<file path="src/rtl/bp_pkg.sv">
// Shared definitions for the branch predictor update path: default PHT index
// width, 2-bit saturating counter encodings and the in-flight entry layout.
package bp_pkg;

    localparam int unsigned INDEX_WIDTH_DEFAULT = 12;

    localparam logic [1:0] STRONGLY_NOT_TAKEN = 2'b00;
    localparam logic [1:0] WEAKLY_NOT_TAKEN   = 2'b01;
    localparam logic [1:0] WEAKLY_TAKEN       = 2'b10;
    localparam logic [1:0] STRONGLY_TAKEN     = 2'b11;

    // Layout of one in-flight branch at the default index width; pred sits in bit 0.
    typedef struct packed {
        logic [INDEX_WIDTH_DEFAULT-1:0] index;
        logic                           pred;
    } bp_entry_t;

endpackage

</file>
<file path="src/rtl/bp_sync_fifo.sv">
// Synchronous FIFO holding in-flight branch entries. Head data is read
// combinationally; flush clears occupancy while still honouring a same-cycle pop.
module bp_sync_fifo #(
    parameter int unsigned WIDTH = 13,
    parameter int unsigned DEPTH = 8
) (
    input  logic                       clk_i,
    input  logic                       rst_i,
    input  logic                       wr_en_i,
    input  logic [WIDTH-1:0]           wr_data_i,
    input  logic                       rd_en_i,
    input  logic                       flush_i,
    output logic [WIDTH-1:0]           rd_data_o,
    output logic [$clog2(DEPTH):0]     count_o
);

    localparam int unsigned PW = $clog2(DEPTH);
    localparam int unsigned CW = PW + 1;

    logic [WIDTH-1:0] mem_q [DEPTH];
    logic [PW-1:0]    wr_ptr_q, wr_ptr_d;
    logic [PW-1:0]    rd_ptr_q, rd_ptr_d;
    logic [CW-1:0]    count_q, count_d;

    // Next pointers and occupancy; pointers wrap naturally as DEPTH is a power of two.
    always_comb begin
        wr_ptr_d = wr_ptr_q;
        rd_ptr_d = rd_ptr_q;
        count_d  = count_q;
        if (flush_i) begin
            wr_ptr_d = '0;
            rd_ptr_d = '0;
            count_d  = '0;
        end else begin
            if (wr_en_i) wr_ptr_d = wr_ptr_q + PW'(1);
            if (rd_en_i) rd_ptr_d = rd_ptr_q + PW'(1);
            count_d = count_q + CW'(wr_en_i) - CW'(rd_en_i);
        end
    end

    // Pointer and occupancy registers.
    always_ff @(posedge clk_i) begin
        if (rst_i) begin
            wr_ptr_q <= '0;
            rd_ptr_q <= '0;
            count_q  <= '0;
        end else begin
            wr_ptr_q <= wr_ptr_d;
            rd_ptr_q <= rd_ptr_d;
            count_q  <= count_d;
        end
    end

    // Entry storage carries no reset; occupancy alone says what is valid.
    always_ff @(posedge clk_i) begin
        if (wr_en_i) mem_q[wr_ptr_q] <= wr_data_i;
    end

    assign rd_data_o = mem_q[rd_ptr_q];
    assign count_o   = count_q;

endmodule

</file>
<file path="src/rtl/br_update_queue.sv">
// Tracks predicted branches between fetch and execute and turns each
// resolution into a registered PHT update strobe with a mispredict flag.
module br_update_queue
    import bp_pkg::*;
#(
    parameter int unsigned INDEX_WIDTH = INDEX_WIDTH_DEFAULT,
    parameter int unsigned DEPTH       = 8
) (
    input  logic                     clk_i,
    input  logic                     rst_i,
    input  logic                     push_valid_i,
    input  logic [INDEX_WIDTH-1:0]   push_index_i,
    input  logic                     push_pred_i,
    output logic                     push_ready_o,
    input  logic                     resolve_valid_i,
    input  logic                     resolve_taken_i,
    input  logic                     flush_i,
    output logic                     update_en_o,
    output logic [INDEX_WIDTH-1:0]   update_index_o,
    output logic                     br_taken_o,
    output logic                     mispredict_o,
    output logic [$clog2(DEPTH):0]   count_o,
    output logic                     underflow_o
);

    localparam int unsigned CW = $clog2(DEPTH) + 1;
    localparam int unsigned EW = INDEX_WIDTH + 1;

    logic [CW-1:0]          count;
    logic [EW-1:0]          push_entry;
    logic [EW-1:0]          head_entry;
    logic [INDEX_WIDTH-1:0] head_index;
    logic                   head_pred;
    logic                   push_acc;
    logic                   resolve_acc;
    logic                   queue_empty;

    logic                   update_en_q, update_en_d;
    logic [INDEX_WIDTH-1:0] update_index_q, update_index_d;
    logic                   br_taken_q, br_taken_d;
    logic                   mispredict_q, mispredict_d;
    logic                   underflow_q, underflow_d;

    assign push_entry  = {push_index_i, push_pred_i};
    assign head_index  = head_entry[EW-1:1];
    assign head_pred   = head_entry[0];
    assign queue_empty = (count == '0);

    // Readiness looks only at occupancy, so a same-cycle resolve never frees a slot for a push.
    assign push_ready_o = (count != CW'(DEPTH));
    assign push_acc     = push_valid_i && push_ready_o && !flush_i;
    assign resolve_acc  = resolve_valid_i && !queue_empty;

    bp_sync_fifo #(
        .WIDTH (EW),
        .DEPTH (DEPTH)
    ) u_fifo (
        .clk_i     (clk_i),
        .rst_i     (rst_i),
        .wr_en_i   (push_acc),
        .wr_data_i (push_entry),
        .rd_en_i   (resolve_acc),
        .flush_i   (flush_i),
        .rd_data_o (head_entry),
        .count_o   (count)
    );

    // Update outputs for the next cycle; index and direction hold when nothing resolves.
    always_comb begin
        update_en_d    = resolve_acc;
        update_index_d = update_index_q;
        br_taken_d     = br_taken_q;
        mispredict_d   = 1'b0;
        underflow_d    = underflow_q | (resolve_valid_i & queue_empty);
        if (resolve_acc) begin
            update_index_d = head_index;
            br_taken_d     = resolve_taken_i;
            mispredict_d   = (head_pred != resolve_taken_i);
        end
    end

    // Output registers; reset also swallows an update that would otherwise issue next cycle.
    always_ff @(posedge clk_i) begin
        if (rst_i) begin
            update_en_q    <= 1'b0;
            update_index_q <= '0;
            br_taken_q     <= 1'b0;
            mispredict_q   <= 1'b0;
            underflow_q    <= 1'b0;
        end else begin
            update_en_q    <= update_en_d;
            update_index_q <= update_index_d;
            br_taken_q     <= br_taken_d;
            mispredict_q   <= mispredict_d;
            underflow_q    <= underflow_d;
        end
    end

    assign update_en_o    = update_en_q;
    assign update_index_o = update_index_q;
    assign br_taken_o     = br_taken_q;
    assign mispredict_o   = mispredict_q;
    assign underflow_o    = underflow_q;
    assign count_o        = count;

endmodule
</file>
<file path="config.mk">
export PLATFORM = asap7
export DESIGN_NAME = br_update_queue
export DESIGN_NICKNAME = d
export VERILOG_FILES = /design/src/rtl/bp_pkg.sv /design/src/rtl/bp_sync_fifo.sv /design/src/rtl/br_update_queue.sv
export SDC_FILE = /design/constraint.sdc
export NUM_CORES = 1
export LEC_CHECK = 0
export ABC_AREA = 1
export BUFFER_PORTS_ARGS = -buffer_cell BUFx2_ASAP7_75t_R
export CORE_UTILIZATION = 55
export CORNER = TC
export CTS_CLUSTER_DIAMETER = 5
export CTS_CLUSTER_SIZE = 10
export DETAILED_ROUTE_END_ITERATION = 10
export PLACE_DENSITY_LB_ADDON = 0.12
export SETUP_SLACK_MARGIN = 2.0
export SLEW_MARGIN = 10
export SYNTH_ARGS = -nofsm -noshare
export SYNTH_HDL_FRONTEND = slang
export SYNTH_SLANG_ARGS = --single-unit
</file>
<file path="constraint.sdc">
# times in ps, capacitances in fF
create_clock -name clk_i -period 250 [get_ports clk_i]
set_input_delay 25 -clock clk_i [delete_from_list [all_inputs] [get_ports clk_i]]
set_output_delay 25 -clock clk_i [all_outputs]
set_load 1 [all_outputs]
</file>
# Yosys cells after proc, flatten, opt, wreduce, memory -nomap -nowiden
# Memory sizes are Yosys's and may differ from the RTL's. A register that Yosys moved wholly into a read port is not among the register bits.
# Cells that the tools add are included.
[totals]
regBits = 26
ram_bits = 104
input_bits = 19
out_inout_bits = 21
wordCells = 30
n_memories = 1
[mem_list]
columns = ["name", "words", "word_bits", "rd", "rd_clocked_by_memory_dff", "write_ports", "line_no", "source"]
rows = [
  ["u_fifo.mem_q", 8, 13, 1, 1, 1, "bp_sync_fifo.sv:20", "logic [WIDTH-1:0] mem_q [DEPTH];"],
]
[classes]
add_sub_neg = 4
eq_ne = 2
mux = 4
bitwise = 3
reduce_logical = 8
[op_table]
columns = ["operator", "n"]
rows = [
  ["3-bit by 1-bit adder with 3-bit output (second input constant)", 2],
  ["3-bit two-way mux", 2],
  ["4-bit by 1-bit adder with 4-bit output", 1],
  ["4-bit logical NOT", 1],
  ["4-bit inequality test (second input constant)", 1],
  ["2-bit OR reduction", 2],
  ["4-bit by 1-bit subtractor with 4-bit output", 1],
  ["1-bit logical AND", 3],
  ["1-bit logical NOT", 2],
  ["1-bit two-way mux", 2],
  ["1-bit bitwise AND", 1],
  ["1-bit inequality test", 1],
  ["1-bit inverter", 1],
  ["1-bit bitwise OR", 1],
]

# Logic depth before layout (Yosys ltp)
# Gate-level depths: netlist of run 1.
[logic_depth]
depth_word = 5
depth_mapped = 11

# Hierarchy
# A second synthesis of run 1 with hierarchy kept.
[unflattened]
hier_cells = 675
hier_area_um2 = 90.848
[by_module_without_submodules]
columns = ["module", "instances", "cells_each", "area_per_inst_um2", "seq_area_each_um2"]
rows = [
  ["bp_sync_fifo", 1, 572, 78.295, 34.117],
  ["br_update_queue", 1, 103, 12.553, 4.666],
]

# Least setup slack after synthesis of run 1
# OpenSTA, ideal clock, no wires.
[synth_timing]
path_kind = "register to register"
start = "register u_fifo.count_q[3], in the netlist u_fifo.count_o[3]"
end = "memory u_fifo.mem_q[7][10]"
setup_time_ps = 21.2
arrival_ps = 249.6
slack_ps = -20.8
stages_incl_launch_ff = 12
path_buffers = 2
path_cell_list = "DFFHQNx1 INVx4 NAND2x2 INVx2 NAND2x2 NAND2x2 NOR2x2 AND3x1 BUFx6f BUFx12f NAND2x1 OAI21x1"
[synth_via]
elab_chain_len = 5
[synth_lines]
columns = ["element", "line_no", "source"]
rows = [
  ["start, declared", "bp_sync_fifo.sv:23", "logic [CW-1:0] count_q, count_d;"],
  ["start signal, assigned", "bp_sync_fifo.sv:50", "count_q <= count_d;"],
  ["4-bit inequality test", "br_update_queue.sv:50", "assign push_ready_o = (count != CW'(DEPTH));"],
  ["named net push_ready_o", "br_update_queue.sv:14", "output logic push_ready_o,"],
  ["1-bit logical AND (2 in series)", "br_update_queue.sv:51", "assign push_acc = push_valid_i && push_ready_o && !flush_i;"],
  ["1-bit two-way mux", "bp_sync_fifo.sv:56", "if (wr_en_i) mem_q[wr_ptr_q] <= wr_data_i;"],
  ["1-bit two-way mux (implied by the code)", "bp_sync_fifo.sv:56", ""],
  ["end, declared", "bp_sync_fifo.sv:20", ""],
]
# The timed path passes the listed nets, and every way through them passes these cells.

# Worst setup path after layout of run 1
[layout_timing]
start = "register u_fifo.count_q[3], in the netlist u_fifo.count_o[3]"
end = "register u_fifo.wr_ptr_q[2]"
[layout_via]
elab_chain_len = 3
[layout_lines]
columns = ["element", "line_no", "source"]
rows = [
  ["4-bit inequality test", "br_update_queue.sv:50", ""],
  ["1-bit logical AND (2 in series)", "br_update_queue.sv:51", ""],
  ["end signal, assigned", "bp_sync_fifo.sv:48", "wr_ptr_q <= wr_ptr_d;"],
  ["end, declared", "bp_sync_fifo.sv:21", "logic [PW-1:0] wr_ptr_q, wr_ptr_d;"],
]
# No other way between the ends.
# A chain may end at the register's enable or synchronous reset.

==> metrics.cfg, run 1 <==
[outcome]
outcome=finished with violations
violations=setup timing

[flow_run]
max_cap_viol_count=0

[critical_path]
worstPathMaxFanout=7
rrSetupSlack_ps=-15
worst_path_largest_cell_delay_ps=64
ff2ff_path_depth=10
critPathKind=reg2reg
cp_common_cell=NAND2x2
reg2reg_from=u_fifo.count_o[3]$_SDFF_PP0_
start_kind=flop
worstPathRequired_ps=324
startpoint=u_fifo.count_o[3]$_SDFF_PP0_
r2r_end=u_fifo.wr_ptr_q[2]$_SDFFE_PP0P_
worstSetupEndpointType=flop
critical-path-slowest-cell=DFFHQNx1
cp.arrival_ps=339
critPathCapture=u_fifo.wr_ptr_q[2]$_SDFFE_PP0P_
path_cells=INVx4 -> NAND2x2 -> INVx2 -> NAND2x2 -> NAND2x2 -> NOR2x2 -> AND3x2 -> BUFx4f -> BUFx3 -> NOR3x2

[place]
gp_congestion=0.526
post_dp_cell_area_um2=99.4
dp_hpwl_um=1220
portBuffers=39

[die]
ios=40
die_area_um2=227
coreArea_um2=169
die_y_um=15.1
fp.dieW_um=15.1
initial_core_util_pct=55.6
fp-row-count=48

[logic_synthesis]
postSynthCellCount=690
synth_nets=710
synth_warnings=1
synthTopCellsByArea=DFFHQNx1, OAI21x1, NAND2x1, AO21x1, AOI21x1
yosysTopAreaCellShare_pct=41.4
ys_seq_area_share_pct=41.4
yosysTopAreaCell=DFFHQNx1
synth_compound_area_share_pct=29.9
synth-simple-area-share_pct=18.2
synth-seq-cells=133
syn_avg_cell_area_um2=0.136
syn-cell-area_um2=93.8
yosysUniqueCellTypes=25
synth_comb_area_leader=compound AO/OA/AOI/OAI gates
yosys.area_share.xor_xnor_pct=0.513
synthAdderAreaFrac_pct=0.218

[global_route]
overflow=0
grt_pass1_vias=6078
grt_pass1_wl_um=2970
grt_start_max_net_pins=53
track_usage_pct=10.4

[route]
ant_nets=0
routed_via_density=6.78
vias=6370
remaining_drc_errors=0
wl_per_cell_um=1.99
dr.pass1.iters=4
drt_iter0_drc=84
drt-total-wl_um=1870

[power_and_ir_drop]
p_leak_nw=136
pwr_density_cell_nw_per_um2=15400
p_total_w=0.00181
vdd_ir_drop_max_uv=4710

[clocking]
cts.sinks=133
clkSlewWorstSetupHoldPaths_ps=15
cts_max_path_buffers=2
cts-root-buf=BUFx4
cts_buffers=17
insertion_delay_ps=84
htreeDepth=4
tritoncts=built

[sta]
max_freq_ghz=3.77
whs_ps=2.33
rsz0062_at_grt=yes
setup_viol=116
tightestPinTransition_ps=133
maxSlewHeadroom_pct=58.4
period_share_pct=106
setup_ws_ps=-15.0
skew_ps=6.33
tns_ps=-1024
fin_crit_ps=265
finalHoldViolCount=0
drv_slew=0

[cells_and_area]
layout_commonest_cell=DFFHQNx1
layout-drive-gt1-share_pct=36.8
synthToLayoutAreaGrowth_pct=25.8
layout_common_cells=DFFHQNx1, OAI21x1, NAND2x1
fin_nets=851
antennaDiodeCount=0
final_area_um2=118

[hold_path]
hold_class=in2reg
hold_depth=5

-- state kept, by name (all words and copies together) (netlist names), named ones only --
signal	flops
update_index_o	12
br_taken_o	1
u_fifo.wr_ptr_q	3
update_en_o	1
u_fifo.rd_ptr_q	3
mispredict_o	1
u_fifo.mem_q	104
underflow_o	1
u_fifo.count_o	4
-- repair_timing --
item	CTS	global route
hold buffers	37	3
resized for setup	51	60
setup endpoints to repair	116	127
endpoints found under the hold margin	127	4
setup buffers	22	14
pin swaps	6	8
cloned	4	2
-- per-layer routing --
| metal | wire length (um) | GRT usage, % | share of wire, % | vias up |
|---|---|---|---|---|
| M5 | 31 | 2.25 | 1.7 | 0 |
| M6 | 0 | 0 | 0 | 0 |
| M1 | - | - | - | 2546 |
| M7 | 0 | 0 | 0 | - |
| M2 | 738 | 23.8 | 40 | 3513 |
| M4 | 136 | 2.77 | 7.3 | 37 |
| M3 | 962 | 21.5 | 51 | 274 |
-- cell usage after synthesis --
master and n:
XOR2x2 3, AOI21x1 34, INVx2 1, AND3x1 14
NOR2x2 2, FAx1 1, DFFHQNx1 133, OA211x2 1
BUFx12f 8, OAI21x1 121, NAND2x2 4, OA21x2 18
NOR3x2 1, AND2x2 16, BUFx4f 6, NAND2x1 138
AO21x1 91, BUFx3 1, INVx1 36, BUFx2 28
OR3x1 4, BUFx6f 17, INVx4 1, NOR2x1 10
BUFx4 1
-- power by group --
part / internal [W] / total [W] / switching [W]
logic: 0.000167 / 0.000324 / 0.000157
registers: 0.000724 / 0.000762 / 0.0000383
clock network: 0.000459 / 0.000727 / 0.000268
total: 0.00135 / 0.00181 / 0.000463
-- worst min-delay path by stage --
stage               startpoint                           end  slack (ps)
6_report       push_index_i[5]  u_fifo.mem_q[5][6]$_DFFE_PP_           2
5_1_grt        push_index_i[5]  u_fifo.mem_q[5][6]$_DFFE_PP_         0.8
4_1_cts        push_index_i[0]  u_fifo.mem_q[1][1]$_DFFE_PP_        0.09
3_5_place_dp   resolve_taken_i       mispredict_o$_SDFF_PP0_          49
3_3_place_gp   resolve_taken_i       mispredict_o$_SDFF_PP0_          49
2_1_floorplan  resolve_taken_i       mispredict_o$_SDFF_PP0_          27
-- cell type report --
class                   count  area, um^2
repair buffers            183        20.2
clock inverters             6       0.539
clock buffers              26        5.41
multi-input cells         458        48.4
well taps                  96        2.80
inverters                  38        1.78
fillers                   834        50.7
flip-flops and latches    133        38.8
-- stage by stage --
step	instances	setup WS (ps)	util [%]
after floorplan	690	-20.4	-
after global placement	826	-13.9	58.9
after detailed placement	826	-16.8	58.9
after CTS	921	-11.0	66.9
after global routing	940	-24.8	70.0
final	940	-15.0	70.0
-- worst max-delay path: cells and delay by family, from the launching register on --
kind,cells,cell delay [ps]
and+or+nand+nor,6,115
buffers and inverters,4,73
DFF,1,64
-- kinds of logic after synthesis --
family / Yosys count
xor+xnor: 3
compound gates: 265
buf+inv: 99
flops: 133
fa+ha+maj: 1
simple gates: 189
(Power assumes the default switching activity.)
==> run 2: changes to the inputs <==
--- a/config.mk
+++ b/config.mk
@@ -6,12 +6,13 @@
 export NUM_CORES = 1
 export LEC_CHECK = 0
 export ABC_AREA = 1
-export BUFFER_PORTS_ARGS = -buffer_cell BUFx2_ASAP7_75t_R
+export BUFFER_PORTS_ARGS = -buffer_cell BUFx4_ASAP7_75t_R
 export CORE_UTILIZATION = 55
 export CORNER = TC
 export CTS_CLUSTER_DIAMETER = 5
 export CTS_CLUSTER_SIZE = 10
 export DETAILED_ROUTE_END_ITERATION = 10
+export MAX_ROUTING_LAYER = M5
 export PLACE_DENSITY_LB_ADDON = 0.12
 export SETUP_SLACK_MARGIN = 2.0
 export SLEW_MARGIN = 10
==> metrics.cfg, run 2 (synthesis gave the netlist of run 1 again) <==
[sta]
rsz0062_at_grt=yes  ; unchanged
maxSlewHeadroom_pct=66.2  ; was 58.4%
skew_ps=7.23  ; was 6.33 ps
finalHoldViolCount=0  ; unchanged
setup_viol=120  ; was 116
max_freq_ghz=3.68  ; was 3.77 GHz
tns_ps=-1500  ; was -1024 ps
tightestPinTransition_ps=108  ; was 133 ps
period_share_pct=109  ; was 106%
drv_slew=0  ; unchanged
whs_ps=4.95  ; was 2.33 ps
setup_ws_ps=-21.6  ; was -15.0 ps
fin_crit_ps=272  ; was 265 ps

[critical_path]
path_cells=INVx4 -> NAND2x2 -> INVx2 -> NAND2x2 -> NAND2x2 -> NOR2x2 -> AND3x4 -> BUFx12f -> BUFx3 -> OAI21x1  ; was INVx4 -> NAND2x2 -> INVx2 -> NAND2x2 -> NAND2x2 -> NOR2x2 -> AND3x2 -> BUFx4f -> BUFx3 -> NOR3x2
rrSetupSlack_ps=-22  ; was -15 ps
start_kind=flop  ; unchanged
worst_path_largest_cell_delay_ps=64  ; about the same
reg2reg_from=u_fifo.count_o[3]$_SDFF_PP0_  ; unchanged
critPathKind=reg2reg  ; unchanged
cp.arrival_ps=340  ; was 339 ps
startpoint=u_fifo.count_o[3]$_SDFF_PP0_  ; unchanged
worstSetupEndpointType=flop  ; unchanged
worstPathMaxFanout=12  ; was 7
critical-path-slowest-cell=DFFHQNx1  ; unchanged
worstPathRequired_ps=319  ; was 324 ps
cp_common_cell=NAND2x2  ; unchanged
ff2ff_path_depth=10  ; unchanged
r2r_end=u_fifo.mem_q[5][6]$_DFFE_PP_  ; was u_fifo.wr_ptr_q[2]$_SDFFE_PP0P_
critPathCapture=u_fifo.mem_q[5][6]$_DFFE_PP_  ; was u_fifo.wr_ptr_q[2]$_SDFFE_PP0P_

[cells_and_area]
largest_reg_flops=104  ; unchanged
regMostFlops=u_fifo.mem_q  ; unchanged
layout_common_cells=DFFHQNx1, OAI21x1, AO21x1  ; was DFFHQNx1, OAI21x1, NAND2x1
fin_nets=839  ; was 851
synthToLayoutAreaGrowth_pct=26.9  ; was 25.8%
antennaDiodeCount=0  ; unchanged
layout_commonest_cell=DFFHQNx1  ; unchanged
fin_util_pct=70.5  ; was 70.0%
layout-drive-gt1-share_pct=37.5  ; was 36.8%
fin_cells=928  ; was 940

[die]
coreArea_um2=169  ; unchanged
die_area_um2=227  ; unchanged
die_y_um=15.1  ; unchanged
ios=40  ; unchanged
initial_core_util_pct=55.6  ; unchanged
fp-row-count=48  ; unchanged
fp.dieW_um=15.1  ; unchanged

[power_and_ir_drop]
pwr_density_cell_nw_per_um2=15000  ; was 15400 nW/um^2
p_leak_nw=138  ; was 136 nW
vdd_ir_drop_max_uv=6000  ; was 4710 uV

[outcome]
outcome=finished with violations  ; unchanged
violations=setup timing  ; unchanged

[place]
place_ws_ps=-17.2  ; was -16.8 ps
dp_hpwl_um=1190  ; was 1220 um
numPlacedInstances=821  ; was 826
portBuffers=39  ; unchanged
gp_congestion=0.575  ; was 0.526

[global_route]
overflow=0  ; unchanged
grt_pass1_wl_um=3070  ; was 2970 um
track_usage_pct=13.8  ; was 10.4%
grt_pass1_vias=6221  ; was 6078
grt_start_max_net_pins=53  ; unchanged

[flow_run]
max_cap_viol_count=0  ; unchanged

[route]
remaining_drc_errors=0  ; unchanged
vias=6386  ; was 6370
ant_nets=0  ; unchanged
routed_via_density=6.88  ; was 6.78
drt-total-wl_um=1890  ; was 1870 um
wl_per_cell_um=2.04  ; was 1.99 um
drt_iter0_drc=90  ; was 84
dr.pass1.iters=3  ; was 4

[clocking]
clkSlewWorstSetupHoldPaths_ps=15  ; about the same
cts.sinks=133  ; unchanged
cts-root-buf=BUFx4  ; unchanged
insertion_delay_ps=85  ; was 84 ps
cts_max_path_buffers=2  ; unchanged
cts_buffers=17  ; unchanged
tritoncts=built  ; unchanged
htreeDepth=4  ; unchanged

[hold_path]
hold_class=in2reg  ; unchanged

-- run 2: cell count changes in the layout (fill, tap and decap cells not counted), sizes merged --
cell	before	now
BUF	209	196
INV	44	45
-- run 2: worst min path at each step --
stage                                 startpoint                      endpoint  slack [ps]  cells after the start
floorplan                        resolve_taken_i       mispredict_o$_SDFF_PP0_          27                      2
global placement    u_fifo.mem_q[3][5]$_DFFE_PP_  u_fifo.mem_q[3][5]$_DFFE_PP_          50                      1
detailed placement  u_fifo.mem_q[7][1]$_DFFE_PP_  u_fifo.mem_q[7][1]$_DFFE_PP_          51                      1
CTS                              resolve_taken_i       mispredict_o$_SDFF_PP0_           2                      5
global route                         push_pred_i  u_fifo.mem_q[5][0]$_DFFE_PP_           3                      5
finish                               push_pred_i  u_fifo.mem_q[5][0]$_DFFE_PP_           5                      5
-- run 2: per-layer routing --
metal / share of wire (%) / wire, um / global-route usage [%] / up-vias
M7: 0 / 0 / - / -
M6: 0 / 0 / - / 0
M5: 1.4 / 26 / 2.12 / 0
M4: 6.9 / 130 / 2.56 / 33
M3: 52 / 989 / 22.4 / 292
M2: 39 / 742 / 24.2 / 3539
M1: - / - / - / 2522
-- run 2: where the power goes --
group	internal (W)	switching, W
sequential	0.000724	0.0000378
clock	0.000457	0.000267
combinational	0.000152	0.000151
total	0.00133	0.000456
-- run 2: area by class of cell --
type	instances	area [um^2]
clock buffer	25	5.35
clock inverter	7	0.583
fill	793	49.7
inverter	38	1.75
multi-input combinational	458	49.6
sequential	133	38.8
tap	96	2.80
timing repair buffer	171	20.1
-- run 2: stage by stage --
step           area, um^2  power (W)
2_1_floorplan        95.2   0.000989
3_3_place_gp          100    0.00105
3_5_place_dp          100    0.00105
4_1_cts               115    0.00179
5_1_grt               119    0.00183
6_report              119    0.00179
-- run 2: critical path, delay by kind of cell (launching register included) --
family                 cells  cell delay [ps]
AND/OR/NAND/NOR            5              104
buffers and inverters      4               70
flip-flops                 1               64
AO/OA/AOI/OAI              1               11
-- run 2: timing repair --
item / in CTS / in global routing
resized for setup: 73 / 58
endpoints found under the setup margin: 115 / 130
setup buffers: 21 / 1
gates cloned: 8 / 1
hold endpoints to repair: 110 / 1
pin swaps: 1 / 3
hold buffers: 43 / 1
==> run 3: changes to the inputs <==
--- a/config.mk
+++ b/config.mk
@@ -15,6 +15,7 @@
 export MAX_ROUTING_LAYER = M5
 export PLACE_DENSITY_LB_ADDON = 0.12
 export SETUP_SLACK_MARGIN = 2.0
+export SKIP_CTS_REPAIR_TIMING = 1
 export SLEW_MARGIN = 10
 export SYNTH_ARGS = -nofsm -noshare
 export SYNTH_HDL_FRONTEND = slang
==> metrics.cfg, run 3 (synthesis gave the netlist of run 1 again) <==
[die]
fp-row-count=48  ; unchanged
fp.dieW_um=15.1  ; unchanged
initial_core_util_pct=55.6  ; unchanged
die_y_um=15.1  ; unchanged
coreArea_um2=169  ; unchanged
die_area_um2=227  ; unchanged
ios=40  ; unchanged

[sta]
setup_ws_ps=-16.8  ; was -21.6 ps
max_freq_ghz=3.75  ; was 3.68 GHz
period_share_pct=107  ; was 109%
finalHoldViolCount=0  ; unchanged
rsz0062_at_grt=yes  ; unchanged
tightestPinTransition_ps=90.2  ; was 108 ps
drv_slew=0  ; unchanged
fin_crit_ps=267  ; was 272 ps
whs_ps=4.81  ; was 4.95 ps
setup_viol=120  ; unchanged
skew_ps=6.02  ; was 7.23 ps
maxSlewHeadroom_pct=71.8  ; was 66.2%

[cells_and_area]
synthToLayoutAreaGrowth_pct=23.0  ; was 26.9%
final_area_um2=115  ; was 119 um^2
layout_common_cells=DFFHQNx1, OAI21x1, NAND2x1  ; was DFFHQNx1, OAI21x1, AO21x1
largest_reg_flops=104  ; unchanged
fin_nets=827  ; was 839
regMostFlops=u_fifo.mem_q  ; unchanged
antennaDiodeCount=0  ; unchanged
layout-drive-gt1-share_pct=34.5  ; was 37.5%
layout_commonest_cell=DFFHQNx1  ; unchanged

[critical_path]
start_kind=flop  ; unchanged
rrSetupSlack_ps=-17  ; was -22 ps
worstPathRequired_ps=318  ; was 319 ps
cp_common_cell=NAND2x2  ; unchanged
worstSetupEndpointType=flop  ; unchanged
critical-path-slowest-cell=DFFHQNx1  ; unchanged
path_cells=INVx4 -> NAND2x2 -> INVx2 -> NAND2x2 -> NAND2x2 -> NOR2x2 -> AND3x4 -> BUFx12f -> BUFx6f -> OAI21x1  ; was INVx4 -> NAND2x2 -> INVx2 -> NAND2x2 -> NAND2x2 -> NOR2x2 -> AND3x4 -> BUFx12f -> BUFx3 -> OAI21x1
r2r_end=u_fifo.mem_q[7][9]$_DFFE_PP_  ; was u_fifo.mem_q[5][6]$_DFFE_PP_
worst_path_largest_cell_delay_ps=64  ; about the same
reg2reg_from=u_fifo.count_o[3]$_SDFF_PP0_  ; unchanged
cp.arrival_ps=335  ; was 340 ps
worstPathMaxFanout=8  ; was 12
critPathKind=reg2reg  ; unchanged
ff2ff_path_depth=10  ; unchanged

[outcome]
violations=setup timing  ; unchanged
outcome=finished with violations  ; unchanged

[route]
dr.pass1.iters=4  ; was 3
routed_via_density=6.79  ; was 6.88
drt_iter0_drc=109  ; was 90
m4WireLength_um=118  ; was 130 um
wl_per_cell_um=2.00  ; was 2.04 um
wl_m2_um=730  ; was 742 um
vias=6218  ; was 6386
remaining_drc_errors=0  ; unchanged
drt-total-wl_um=1830  ; was 1890 um
ant_nets=0  ; unchanged
route.m3.wl_um=957  ; was 989 um

[global_route]
grt_start_max_net_pins=53  ; unchanged
track_usage_pct=12.4  ; was 13.8%
grt_pass1_wl_um=2770  ; was 3070 um
overflow=0  ; unchanged
grt_pass1_vias=5710  ; was 6221

[clocking]
htreeDepth=4  ; unchanged
cts.sinks=133  ; unchanged
clkSlewWorstSetupHoldPaths_ps=15  ; about the same
insertion_delay_ps=84  ; was 85 ps
tritoncts=built  ; unchanged
cts_max_path_buffers=2  ; unchanged
cts_buffers=17  ; unchanged
cts-root-buf=BUFx4  ; unchanged

[power_and_ir_drop]
pwr_density_cell_nw_per_um2=15400  ; was 15000 nW/um^2
vdd_ir_drop_max_uv=5890  ; was 6000 uV
p_leak_nw=130  ; was 138 nW

[place]
portBuffers=39  ; unchanged
gp_congestion=0.575  ; unchanged
post_dp_cell_area_um2=100  ; unchanged
dp_hpwl_um=1190  ; unchanged

[hold_path]
whs_endpoint=u_fifo.mem_q[2][3]$_DFFE_PP_  ; was u_fifo.mem_q[5][0]$_DFFE_PP_
hold_class=in2reg  ; unchanged
hold_depth=4  ; was 5
hp-start=push_index_i[2]  ; was push_pred_i

[flow_run]
max_cap_viol_count=0  ; unchanged

## run 3: cell count changes in the layout (fill, tap and decap cells not counted), moves of 4 or more
| cell | previous run | this run |
|---|---|---|
| NAND2x1 | 86 | 103 |
| BUFx6f | 34 | 30 |
| BUFx12f | 18 | 11 |
| NAND2x2 | 56 | 39 |
## run 3: critical path: cells and delay by family (launching register included)
kind | cells | cell delay [ps]
AO/OA/AOI/OAI | 1 | 11
buffers and inverters | 4 | 68
flip-flops | 1 | 64
AND/OR/NAND/NOR | 5 | 102
## run 3: metal layers
metal	share of wire (%)	up-vias	global-route usage (%)
M1	-	2498	-
M2	40	3428	21.6
M3	52	262	19.6
M4	6.4	30	2.82
M5	1.4	0	2.12
M6	0	0	-
M7	0	-	-
## run 3: power breakdown
| group | leakage [nW] | switching, W | internal, W |
|---|---|---|---|
| clock network | 8.70 | 0.000266 | 0.000457 |
| registers | 29.0 | 0.0000380 | 0.000724 |
| logic | 92.3 | 0.000145 | 0.000143 |
| total | 130 | 0.000450 | 0.00132 |
## run 3: how the worst max path moves through the flow
stage                                      start                            end  slack, ps  cells past startpoint
detailed placement  u_fifo.count_o[3]$_SDFF_PP0_   u_fifo.mem_q[5][9]$_DFFE_PP_        -17                     10
global route        u_fifo.count_o[3]$_SDFF_PP0_   u_fifo.mem_q[5][0]$_DFFE_PP_        -26                     10
finish              u_fifo.count_o[3]$_SDFF_PP0_   u_fifo.mem_q[7][9]$_DFFE_PP_        -17                     10
floorplan           u_fifo.count_o[3]$_SDFF_PP0_  u_fifo.mem_q[7][10]$_DFFE_PP_        -20                     11
CTS                 u_fifo.count_o[3]$_SDFF_PP0_                   push_ready_o        -20                      6
global placement    u_fifo.count_o[3]$_SDFF_PP0_  u_fifo.mem_q[2][11]$_DFFE_PP_        -16                     10
## run 3: stage by stage
stage	instances	power [W]	utilization [%]	TNS [ps]	setup WS [ps]
6_report	916	0.00177	68.4	-1232	-16.8
3_5_place_dp	821	0.00105	59.3	-1278	-17.2
2_1_floorplan	690	0.000989	-	-1227	-20.4
3_3_place_gp	821	0.00105	59.3	-870	-15.7
5_1_grt	916	0.00182	68.4	-2246	-26.0
4_1_cts	853	0.00176	62.9	-1214	-20.0
## run 3: layout make-up
class | instances | area, um^2
sequential | 133 | 38.8
inverter | 38 | 1.75
clock buffer | 25 | 5.35
tap | 96 | 2.80
fill | 859 | 53.3
multi-input combinational | 458 | 48.4
timing repair buffer | 159 | 17.6
clock inverter | 7 | 0.583
